--- config.mk ---
export PLATFORM = asap7
export DESIGN_NAME = axi_write_slave
export DESIGN_NICKNAME = d
export VERILOG_FILES = /design/src/rtl/axi_pkg.sv /design/src/rtl/axi_write_slave_mem.sv /design/src/rtl/axi_write_slave.sv
export SDC_FILE = /design/constraint.sdc
export NUM_CORES = 2
export LEC_CHECK = 0
export ABC_AREA = 1
export BUFFER_PORTS_ARGS = -buffer_cell BUFx2_ASAP7_75t_R
export CAP_MARGIN = 25
export CORE_MARGIN = 1
export CORE_UTILIZATION = 32
export CORNER = TC
export CTS_CLUSTER_DIAMETER = 15
export DETAILED_ROUTE_END_ITERATION = 10
export HOLD_SLACK_MARGIN = 2.0
export PLACE_DENSITY = 0.6
export SKIP_LAST_GASP = 1
export SYNTH_ARGS = -nofsm -noshare
export SYNTH_HDL_FRONTEND = slang
export SYNTH_SLANG_ARGS = --single-unit
--- constraint.sdc ---
# times in ps, capacitances in fF
create_clock -name ACLK -period 390 [get_ports ACLK]
set_input_delay 19.5 -clock ACLK [delete_from_list [all_inputs] [get_ports ACLK]]
set_output_delay 19.5 -clock ACLK [all_outputs]
set_load 2 [all_outputs]
--- src/rtl/axi_pkg.sv ---
// axi_pkg
//   Shared AXI3 definitions for the write-channel responder: burst and
//   response encodings, ID/LEN widths, the write-slave state enumeration,
//   and helpers for WRAP length legality and per-beat address stepping.
package axi_pkg;

    localparam int ID_W  = 4;
    localparam int LEN_W = 4;

    localparam logic [1:0] BURST_FIXED = 2'b00;
    localparam logic [1:0] BURST_INCR  = 2'b01;
    localparam logic [1:0] BURST_WRAP  = 2'b10;

    localparam logic [1:0] RESP_OKAY   = 2'b00;
    localparam logic [1:0] RESP_EXOKAY = 2'b01;
    localparam logic [1:0] RESP_SLVERR = 2'b10;
    localparam logic [1:0] RESP_DECERR = 2'b11;

    typedef enum logic [1:0] {
        IDLE = 2'd0,
        DATA = 2'd1,
        RESP = 2'd2
    } wr_state_e;

    // WRAP bursts must span 2, 4, 8 or 16 beats.
    function automatic logic wrap_len_ok(input logic [LEN_W-1:0] len);
        return (len == 4'd1) || (len == 4'd3) || (len == 4'd7) || (len == 4'd15);
    endfunction

    // Address of the beat following 'addr'. WRAP keeps the upper bits of the
    // aligned block and lets only the in-block offset roll over.
    function automatic logic [31:0] next_addr(input logic [31:0]      addr,
                                              input logic [LEN_W-1:0] len,
                                              input logic [2:0]       size,
                                              input logic [1:0]       burst);
        logic [31:0] step;
        logic [31:0] mask;
        step = 32'd1 << size;
        mask = (({{(32-LEN_W){1'b0}}, len} + 32'd1) << size) - 32'd1;
        case (burst)
            BURST_INCR: return addr + step;
            BURST_WRAP: return (addr & ~mask) | ((addr + step) & mask);
            default:    return addr;
        endcase
    endfunction

endpackage

--- src/rtl/axi_write_slave_mem.sv ---
// axi_write_slave_mem
//   DEPTH x BUSWIDTH word RAM with a byte-enabled write port and a registered
//   read port. Contents are not touched by reset; only the read register is.
//   A same-cycle read and write of one word returns the pre-write data.
// Ports:
//   i_clk       clock, rising edge
//   i_rst       synchronous active-high reset (read register only)
//   i_we        write enable
//   i_wr_idx    write word index
//   i_wr_data   write data
//   i_wr_strb   byte enables for the write
//   i_rd_idx    read word index
//   o_rd_data   registered read data, one-cycle latency
module axi_write_slave_mem #(
    parameter int BUSWIDTH = 32,
    parameter int DEPTH    = 64
) (
    input  logic                       i_clk,
    input  logic                       i_rst,
    input  logic                       i_we,
    input  logic [$clog2(DEPTH)-1:0]   i_wr_idx,
    input  logic [BUSWIDTH-1:0]        i_wr_data,
    input  logic [BUSWIDTH/8-1:0]      i_wr_strb,
    input  logic [$clog2(DEPTH)-1:0]   i_rd_idx,
    output logic [BUSWIDTH-1:0]        o_rd_data
);

    logic [BUSWIDTH-1:0] r_mem [DEPTH];
    logic [BUSWIDTH-1:0] r_rd_data;

    always_ff @(posedge i_clk) begin
        if (i_we) begin
            for (int b = 0; b < BUSWIDTH/8; b++) begin
                if (i_wr_strb[b]) begin
                    r_mem[i_wr_idx][b*8 +: 8] <= i_wr_data[b*8 +: 8];
                end
            end
        end
    end

    always_ff @(posedge i_clk) begin
        if (i_rst) begin
            r_rd_data <= '0;
        end else begin
            r_rd_data <= r_mem[i_rd_idx];
        end
    end

    assign o_rd_data = r_rd_data;

endmodule

--- src/rtl/axi_write_slave.sv ---
// axi_write_slave
//   AXI3 write-channel responder backed by a local word memory. Accepts one
//   address, consumes its W burst, returns one B response; one transaction
//   outstanding at a time. A registered read port exposes memory contents.
// Ports:
//   ACLK, ARESET                      clock / synchronous active-high reset
//   AW* (ID,ADDR,LEN,SIZE,BURST,...)  write address channel (LOCK/CACHE/PROT ignored)
//   W*  (ID,DATA,STRB,LAST,VALID)     write data channel, WREADY out
//   B*  (ID,RESP,VALID)               write response channel, BREADY in
//   rd_addr / rd_data                 device-side word read port, 1-cycle latency
//
//   state | meaning
//   IDLE  | AWREADY high, waiting for an address
//   DATA  | WREADY high, consuming beats of the burst
//   RESP  | BVALID high, holding BID/BRESP until BREADY
module axi_write_slave
    import axi_pkg::*;
#(
    parameter int          BUSWIDTH  = 32,
    parameter int          DEPTH     = 64,
    parameter logic [31:0] BASE_ADDR = 32'h0000_0000
) (
    input  logic                      ACLK,
    input  logic                      ARESET,
    input  logic [3:0]                AWID,
    input  logic [31:0]               AWADDR,
    input  logic [3:0]                AWLEN,
    input  logic [2:0]                AWSIZE,
    input  logic [1:0]                AWBURST,
    input  logic [1:0]                AWLOCK,
    input  logic [3:0]                AWCACHE,
    input  logic [2:0]                AWPROT,
    input  logic                      AWVALID,
    output logic                      AWREADY,
    input  logic [3:0]                WID,
    input  logic [BUSWIDTH-1:0]       WDATA,
    input  logic [BUSWIDTH/8-1:0]     WSTRB,
    input  logic                      WLAST,
    input  logic                      WVALID,
    output logic                      WREADY,
    output logic [3:0]                BID,
    output logic [1:0]                BRESP,
    output logic                      BVALID,
    input  logic                      BREADY,
    input  logic [$clog2(DEPTH)-1:0]  rd_addr,
    output logic [BUSWIDTH-1:0]       rd_data
);

    localparam int          IDX_W     = $clog2(DEPTH);
    localparam logic [31:0] MEM_BYTES = 32'(DEPTH * 4);

    wr_state_e          r_state;
    logic               r_awready;
    logic               r_wready;
    logic               r_bvalid;
    logic [ID_W-1:0]    r_bid;
    logic [1:0]         r_bresp;
    logic [ID_W-1:0]    r_id;
    logic [31:0]        r_addr;
    logic [LEN_W-1:0]   r_len;
    logic [2:0]         r_size;
    logic [1:0]         r_burst;
    logic [LEN_W-1:0]   r_beat;
    logic               r_err;
    logic               r_burst_err;

    logic [31:0]        w_offset;
    logic               w_in_range;
    logic [IDX_W-1:0]   w_word_idx;
    logic               w_beat_fire;
    logic               w_beat_err;
    logic               w_final_beat;
    logic               w_err_next;
    logic               w_we;
    logic               w_aw_burst_err;
    logic               w_unused;

    // Exclusive access is treated as a normal write (no monitor), so the
    // sideband attributes carry no meaning here.
    assign w_unused = ^{AWLOCK, AWCACHE, AWPROT};

    assign w_aw_burst_err = (AWSIZE > 3'd2) ||
                            (AWBURST == 2'b11) ||
                            ((AWBURST == BURST_WRAP) && !wrap_len_ok(AWLEN));

    // Unsigned offset: addresses below BASE_ADDR wrap to large values and
    // fall out of range along with those above the window.
    assign w_offset     = r_addr - BASE_ADDR;
    assign w_in_range   = (w_offset < MEM_BYTES);
    assign w_word_idx   = w_offset[IDX_W+1:2];

    assign w_beat_fire  = WVALID && r_wready;
    assign w_beat_err   = !w_in_range || (WID != r_id);
    assign w_final_beat = (r_beat == r_len);
    assign w_err_next   = r_err || r_burst_err || w_beat_err || (WLAST != w_final_beat);
    assign w_we         = w_beat_fire && !w_beat_err && !r_burst_err;

    always_ff @(posedge ACLK) begin
        if (ARESET) begin
            r_state     <= IDLE;
            r_awready   <= 1'b0;
            r_wready    <= 1'b0;
            r_bvalid    <= 1'b0;
            r_bid       <= '0;
            r_bresp     <= RESP_OKAY;
            r_id        <= '0;
            r_addr      <= '0;
            r_len       <= '0;
            r_size      <= '0;
            r_burst     <= '0;
            r_beat      <= '0;
            r_err       <= 1'b0;
            r_burst_err <= 1'b0;
        end else begin
            case (r_state)
                IDLE: begin
                    r_awready <= 1'b1;
                    r_wready  <= 1'b0;
                    if (AWVALID && r_awready) begin
                        r_id        <= AWID;
                        r_addr      <= AWADDR;
                        r_len       <= AWLEN;
                        r_size      <= AWSIZE;
                        r_burst     <= AWBURST;
                        r_beat      <= '0;
                        r_err       <= 1'b0;
                        r_burst_err <= w_aw_burst_err;
                        r_awready   <= 1'b0;
                        r_wready    <= 1'b1;
                        r_state     <= DATA;
                    end
                end
                DATA: begin
                    if (w_beat_fire) begin
                        r_addr <= next_addr(r_addr, r_len, r_size, r_burst);
                        r_beat <= r_beat + 1'b1;
                        r_err  <= w_err_next;
                        if (WLAST || w_final_beat) begin
                            r_wready <= 1'b0;
                            r_bvalid <= 1'b1;
                            r_bid    <= r_id;
                            r_bresp  <= w_err_next ? RESP_SLVERR : RESP_OKAY;
                            r_state  <= RESP;
                        end
                    end
                end
                RESP: begin
                    // AWREADY stays low this cycle; IDLE raises it next cycle.
                    if (r_bvalid && BREADY) begin
                        r_bvalid <= 1'b0;
                        r_state  <= IDLE;
                    end
                end
                default: begin
                    r_state   <= IDLE;
                    r_awready <= 1'b0;
                    r_wready  <= 1'b0;
                    r_bvalid  <= 1'b0;
                end
            endcase
        end
    end

    assign AWREADY = r_awready;
    assign WREADY  = r_wready;
    assign BVALID  = r_bvalid;
    assign BID     = r_bid;
    assign BRESP   = r_bresp;

    axi_write_slave_mem #(
        .BUSWIDTH (BUSWIDTH),
        .DEPTH    (DEPTH)
    ) u_mem (
        .i_clk     (ACLK),
        .i_rst     (ARESET),
        .i_we      (w_we),
        .i_wr_idx  (w_word_idx),
        .i_wr_data (WDATA),
        .i_wr_strb (WSTRB),
        .i_rd_idx  (rd_addr),
        .o_rd_data (rd_data)
    );

endmodule

; Yosys cells after proc, flatten, opt, wreduce, memory -nomap -nowiden
; Memories as Yosys holds them, arrays and structs flattened. A register that Yosys moved wholly into a read port is not among the register bits.
; Index checks and enable logic that the tools add are counted.
[word_totals]
register_bits = 62
ramBits = 2048
inputBits = 106
out_inout_bits = 41
wordCells = 115
memories = 1
[classes]
n_addsub = 4
order_cmp = 2
n_eq_ne = 18
shift = 2
n_mux = 38
bitwise = 6
reduce_logical = 30
[memory_table]
columns = name, depth, width, rd, rd_ports_with_merged_regs, wr, line_no
row1 = u_mem.r_mem, 64, 32, 1, 1, 1, axi_write_slave_mem.sv:28  ; logic [BUSWIDTH-1:0] r_mem [DEPTH];
[ops]
columns = operator, n
row1 = $pmux W32 S2, 2
row2 = $and A32 B32 Y32, 2
row3 = $mux W32, 2
row4 = $add A32 B32 Y32, 1
row5 = $lt A32 B9 Y1 const B, 1
row6 = $not A32 Y32, 1
row7 = $or A32 B32 Y32, 1
row8 = $shl A1 B3 Y32 const A, 1
row9 = $shl A5 B3 Y32, 1
row10 = $sub A32 B1 Y32 const B, 1
row11 = $mux W1, 21
row12 = $reduce_and A4 Y1, 3
row13 = $logic_or A1 B1 Y1, 10
row14 = $mux W2, 5
row15 = $reduce_and A3 Y1, 3
row16 = $eq A2 B2 Y1 const B, 4
row17 = $mux W4, 2
row18 = $ne A2 B2 Y1 const B, 4
row19 = $pmux W4 S2, 1
row20 = $logic_and A1 B1 Y1, 6
row21 = $pmux W1 S3, 2
row22 = $pmux W2 S3, 1
row23 = $add A4 B1 Y5 const B, 1
row24 = $add A4 B1 Y4 const B, 1
row25 = 17 further kinds, 23

; Logic depth before layout (Yosys ltp)
[depth]
word_depth = 9
depth_mapped = 16

; By module
; A second synthesis with hierarchy kept.
[hier_totals]
hier_cells = 12163
hier_area_um2 = 1586.494
[modules_own_cells]
columns = module, n_inst, cells_per_inst, area_each_um2, seq_area_each_um2
row1 = axi_write_slave_mem, 1, 11464, 1508.009, 606.528
row2 = axi_write_slave, 1, 699, 78.484, 17.788

; Worst setup path after synthesis
; No wires, ideal clock.
[synth_timing]
kind = register to register
startpoint = reg r_size[1]
endpoint = reg r_addr[28]
setup_ps = 21.5
arrival_ps = 372.0
slack_ps = -3.5
path_stages_with_launch = 13
n_path_buf = 1
synth_period_minus_slack_ps = 393.5
path_cell_list = DFFHQNx1 -> BUFx3 -> OR4x1 -> NAND2x1 -> NOR2x1 -> NAND2x1 -> NOR2x1 -> NAND2x1 -> AOI21x1 -> AND2x2 -> XOR2x2 -> AO21x1 -> AOI21x1
[synth_between]
elab_chain_len = 8
elab_cells_between_ends = 11
[synth_lines]
columns = element, line_no
row1 = from (decl), axi_write_slave.sv:61  ; logic [2:0] r_size;
row2 = from (signal assigned), axi_write_slave.sv:109  ; r_size <= '0;
row3 = from (signal assigned), axi_write_slave.sv:123  ; r_size <= AWSIZE;
row4 = $shl A5 B3 Y32, axi_pkg.sv:39  ; mask = (({{(32-LEN_W){1'b0}}, len} + 32'd1) << size) - 32'd1;
row5 = $sub A32 B1 Y32, axi_pkg.sv:39
row6 = $not A32 Y32, axi_pkg.sv:42  ; BURST_WRAP: return (addr & ~mask) | ((addr + step) & mask);
row7 = $and A32 B32 Y32, axi_pkg.sv:42
row8 = $or A32 B32 Y32, axi_pkg.sv:42
row9 = $pmux W32 S2 *, axi_pkg.sv:40  ; case (burst)
row10 = $mux W32 *, axi_write_slave.sv:134  ; if (w_beat_fire) begin
row11 = $pmux W32 S2 *, axi_write_slave.sv:115  ; case (r_state)
row12 = to (signal assigned), axi_write_slave.sv:135  ; r_addr <= next_addr(r_addr, r_len, r_size, r_burst);
row13 = to (decl), axi_write_slave.sv:59  ; logic [31:0] r_addr;
; Every way passes the cells marked *; elsewhere a longest branch is shown, timed or not. The select of a mux whose other input is x is not followed.
; A chain may end at the register's enable or synchronous reset.

; Final worst setup path
[layout_timing]
startpoint = reg r_id[1]
endpoint = mem u_mem.r_mem[11][8]
[layout_between]
elab_chain_len = 7
[layout_lines]
columns = element, line_no
row1 = from (decl), axi_write_slave.sv:58  ; logic [ID_W-1:0] r_id;
row2 = from (signal assigned), axi_write_slave.sv:106  ; r_id <= '0;
row3 = from (signal assigned), axi_write_slave.sv:120  ; r_id <= AWID;
row4 = $ne A4 B4 Y1, axi_write_slave.sv:93  ; assign w_beat_err = !w_in_range || (WID != r_id);
row5 = $logic_or A1 B1 Y1, axi_write_slave.sv:93
row6 = $logic_not A1 Y1, axi_write_slave.sv:96  ; assign w_we = w_beat_fire && !w_beat_err && !r_burst_err;
row7 = $logic_and A1 B1 Y1 (2 in a row), axi_write_slave.sv:96
row8 = $mux W1, axi_write_slave_mem.sv:32  ; if (i_we) begin
row9 = $mux W1 (implied by the code), axi_write_slave_mem.sv:35  ; r_mem[i_wr_idx][b*8 +: 8] <= i_wr_data[b*8 +: 8];
row10 = to (decl), axi_write_slave_mem.sv:28
; Every way passes these cells.

==> out/qor.yml <==
outcome: "finished with violations"
violations: "max-slew violations, negative setup slack"
finalHoldViolCount: 0
final.min_clock_period_ps: 437.6
synth.ff_latch_count: 2141
path_buf_inv: 4
drtIter0Drc: 2427
dr.pass1.iters: 4
grt_util_all_layers_pct: 9.233
vias_per_cell: 8.022
holdWs_ps: 6.947
fin_skew_ps: 13.82
netlist_area_mm2: 0.001453
nets: 12121
num_io_pins: 147
synth-main-ff-cell: "DFFHQNx1"
cts.sinks: 2141
postSynthCellCount: 11299
drt-total-wl_um: 38810
grt_pass1_wl_um: 55430
cts_tree: "done"
cts_buffers: 121
wire_per_inst_um: 3.017
worstMarginPinSlew_ps: 372.7
die_area_mm2: 0.004814
antennaDiodeCount: 0
worst_slack_ps: -47.56
crit_path_max_incr_delay_ps: 61
leakage_uw: 1.568
slowest_stage: "DFFHQNx1"
core_mm2: 0.004527
hold_path.class: "in -> reg"
overflow: 0
cp.arrival_ps: 556
final_cell_mix: "AO21x1 (4613), DFFHQNx1 (2141), NOR2x1 (2089)"
path_cells: "AND2x2 -> OR3x1 -> OR3x1 -> OR5x1 -> NOR2x2 -> BUFx6f -> NAND2x2 -> BUFx6f -> BUFx12f -> NOR2x2 -> BUFx12f -> NOR2x1 -> AO21x1"
crit_path_end_kind: "register"
port_buffers: 136
drive_gt1_share_pct: 19.70
required_ps: 508
p_per_area_mw_per_mm2: 8699
row_count: 249
clk_pin_slew_ps: 16
max_freq_mhz: 2285
cp_max_fo: 8
die_height_um: 69.38
start_kind: "register"
initial_utilization_pct: 32.09
htreeDepth: 3
die_x_um: 69.38
synth.avg_cell_area_um2: 0.1286
place_area_mm2: 0.001502
drcViolationCount: 0
ctsRootBufferMaster: "BUFx16f"
first_global_vias: 88434
synth_cell_type_count: 37
ant_nets: 0
vias: 103169
clockBufferDepth: 4
hpwl_um: 25410
syn_nets: 11405
crit_type: "reg -> reg"
ir_drop_mv: 4.931
ys_warn_count: 1
crit_family: "simple AND/OR/NAND/NOR gates"
place_congestion: 0.5724
syn2layout_area_growth_pct: 11.40
grt_max_degree: 120
drv_slew: 58
rsz0062_at_grt: "true"
setup_viol: 2074
finalInstanceArea_mm2: 0.001619
slew_headroom_pct: -16.47
synthArstFlopShare_pct: 0
period_share_pct: 112.2
layout_commonest_cell: "AO21x1"
clkLatencyLatePin_ps: 132
drv_cap: 0
ys_seq_area_share_pct: 42.97
==> final timing paths <==
kind / cells after the start / from / slack [ps] / to
setup / recovery: 13 / r_id[1] / -48 / u_mem.r_mem[11][8]
hold / removal: 6 / WDATA[15] / 7 / u_mem.r_mem[23][15]
setup reg to reg: 13 / r_id[1] / -48 / u_mem.r_mem[11][8]
hold reg to reg: 1 / BID[2] / 54 / BID[2]
==> cell families (layout without fill, tap and decap cells) <==
group | Yosys count | count (layout) | share of synthesized area [%]
flops | 2141 | 2141 | 42.97
compound gates | 5026 | 5026 | 31.18
buf+inv | 1136 | 1941 | 6.629
simple gates | 2974 | 2982 | 18.98
xor+xnor | 21 | 21 | 0.2328
other cells | 1 | 1 | 0.003010
==> synthesized netlist by cell type (all sizes together) (3+ instances only) <==
cell,number,share of area [%]
NAND2,302,1.8
OA21,99,0.70
DFFHQN,2141,43
AO21,4613,28
OR3,29,0.17
XNOR2,4,0.045
AOI21,153,1.2
OAI22,19,0.19
OR4,8,0.056
NOR3,5,0.055
OA22,25,0.25
AO221,8,0.080
INV,142,0.43
OAI21,48,0.39
NOR2,2365,15
AND2,104,0.63
AO22,3,0.027
NAND3,9,0.099
BUF,994,6.2
OA211,41,0.33
AOI221,13,0.18
AND4,8,0.056
AND3,140,0.84
XOR2,17,0.19
==> cell type report <==
cell class,instances,area (µm²)
fillers,20478,2908
multi-input cells,8029,735.5
flip-flops and latches,2141,624.3
repair buffers,1579,162.6
clock buffers,199,65.17
well taps,749,21.84
inverters,142,6.459
clock inverters,21,2.712
tie cells,1,0.04374
==> per-layer routing <==
layer	global-route usage [%]	routed length [µm]	vias up
M1	-	-	39678
M2	23.28	16010	57914
M5	0.8965	540	2
M4	1.674	3533	390
M6	0	12	0
M3	18.88	18710	5185
M7	0	0	-
==> repair_timing <==
item | in CTS | in global routing
setup endpoints to repair | 2064 | 2076
setup buffers | 27 | 7
pin swaps | 7 | 12
cloned | 18 | 14
hold buffers | 482 | 0
endpoints found under the hold margin | 1971 | 0
resized for setup | 49 | 76
==> registers in the layout, indices dropped and copies added (netlist names) <==
signal           count
r_size               3
r_state              2
r_beat               4
BVALID               1
BID                  4
r_addr              32
u_mem.o_rd_data     32
r_burst              2
AWREADY              1
r_len                4
r_id                 4
r_burst_err          1
BRESP                1
u_mem.r_mem       2048
r_err                1
WREADY               1
==> power by group <==
part | switching (µW) | internal (µW) | total, µW
Sequential | 17.7 | 6520 | 6540
Clock | 2400 | 3710 | 6110
Combinational | 797 | 631 | 1430
Total | 3220 | 10900 | 14100
==> stage by stage <==
step	cells	power (µW)	util (%)	setup TNS [ps]	worst slack, ps
final	12861	14080	35.75	-57687	-47.56
after global routing	12861	14330	35.75	-81415	-56.22
after CTS	12840	14110	35.61	-34968	-29.96
after detailed placement	12093	8086	33.18	-54948	-43.39
after global placement	12093	8087	33.18	-52659	-42.13
after floorplan	11299	7768	-	0	0.9238
==> tightest hold or removal path, delay by kind of cell <==
family / cells / cell delay (ps)
AOI/OAI and AO/OA: 1 / 33
buffers and inverters: 5 / 90
Note: power is estimated with default switching activity, not from simulation.
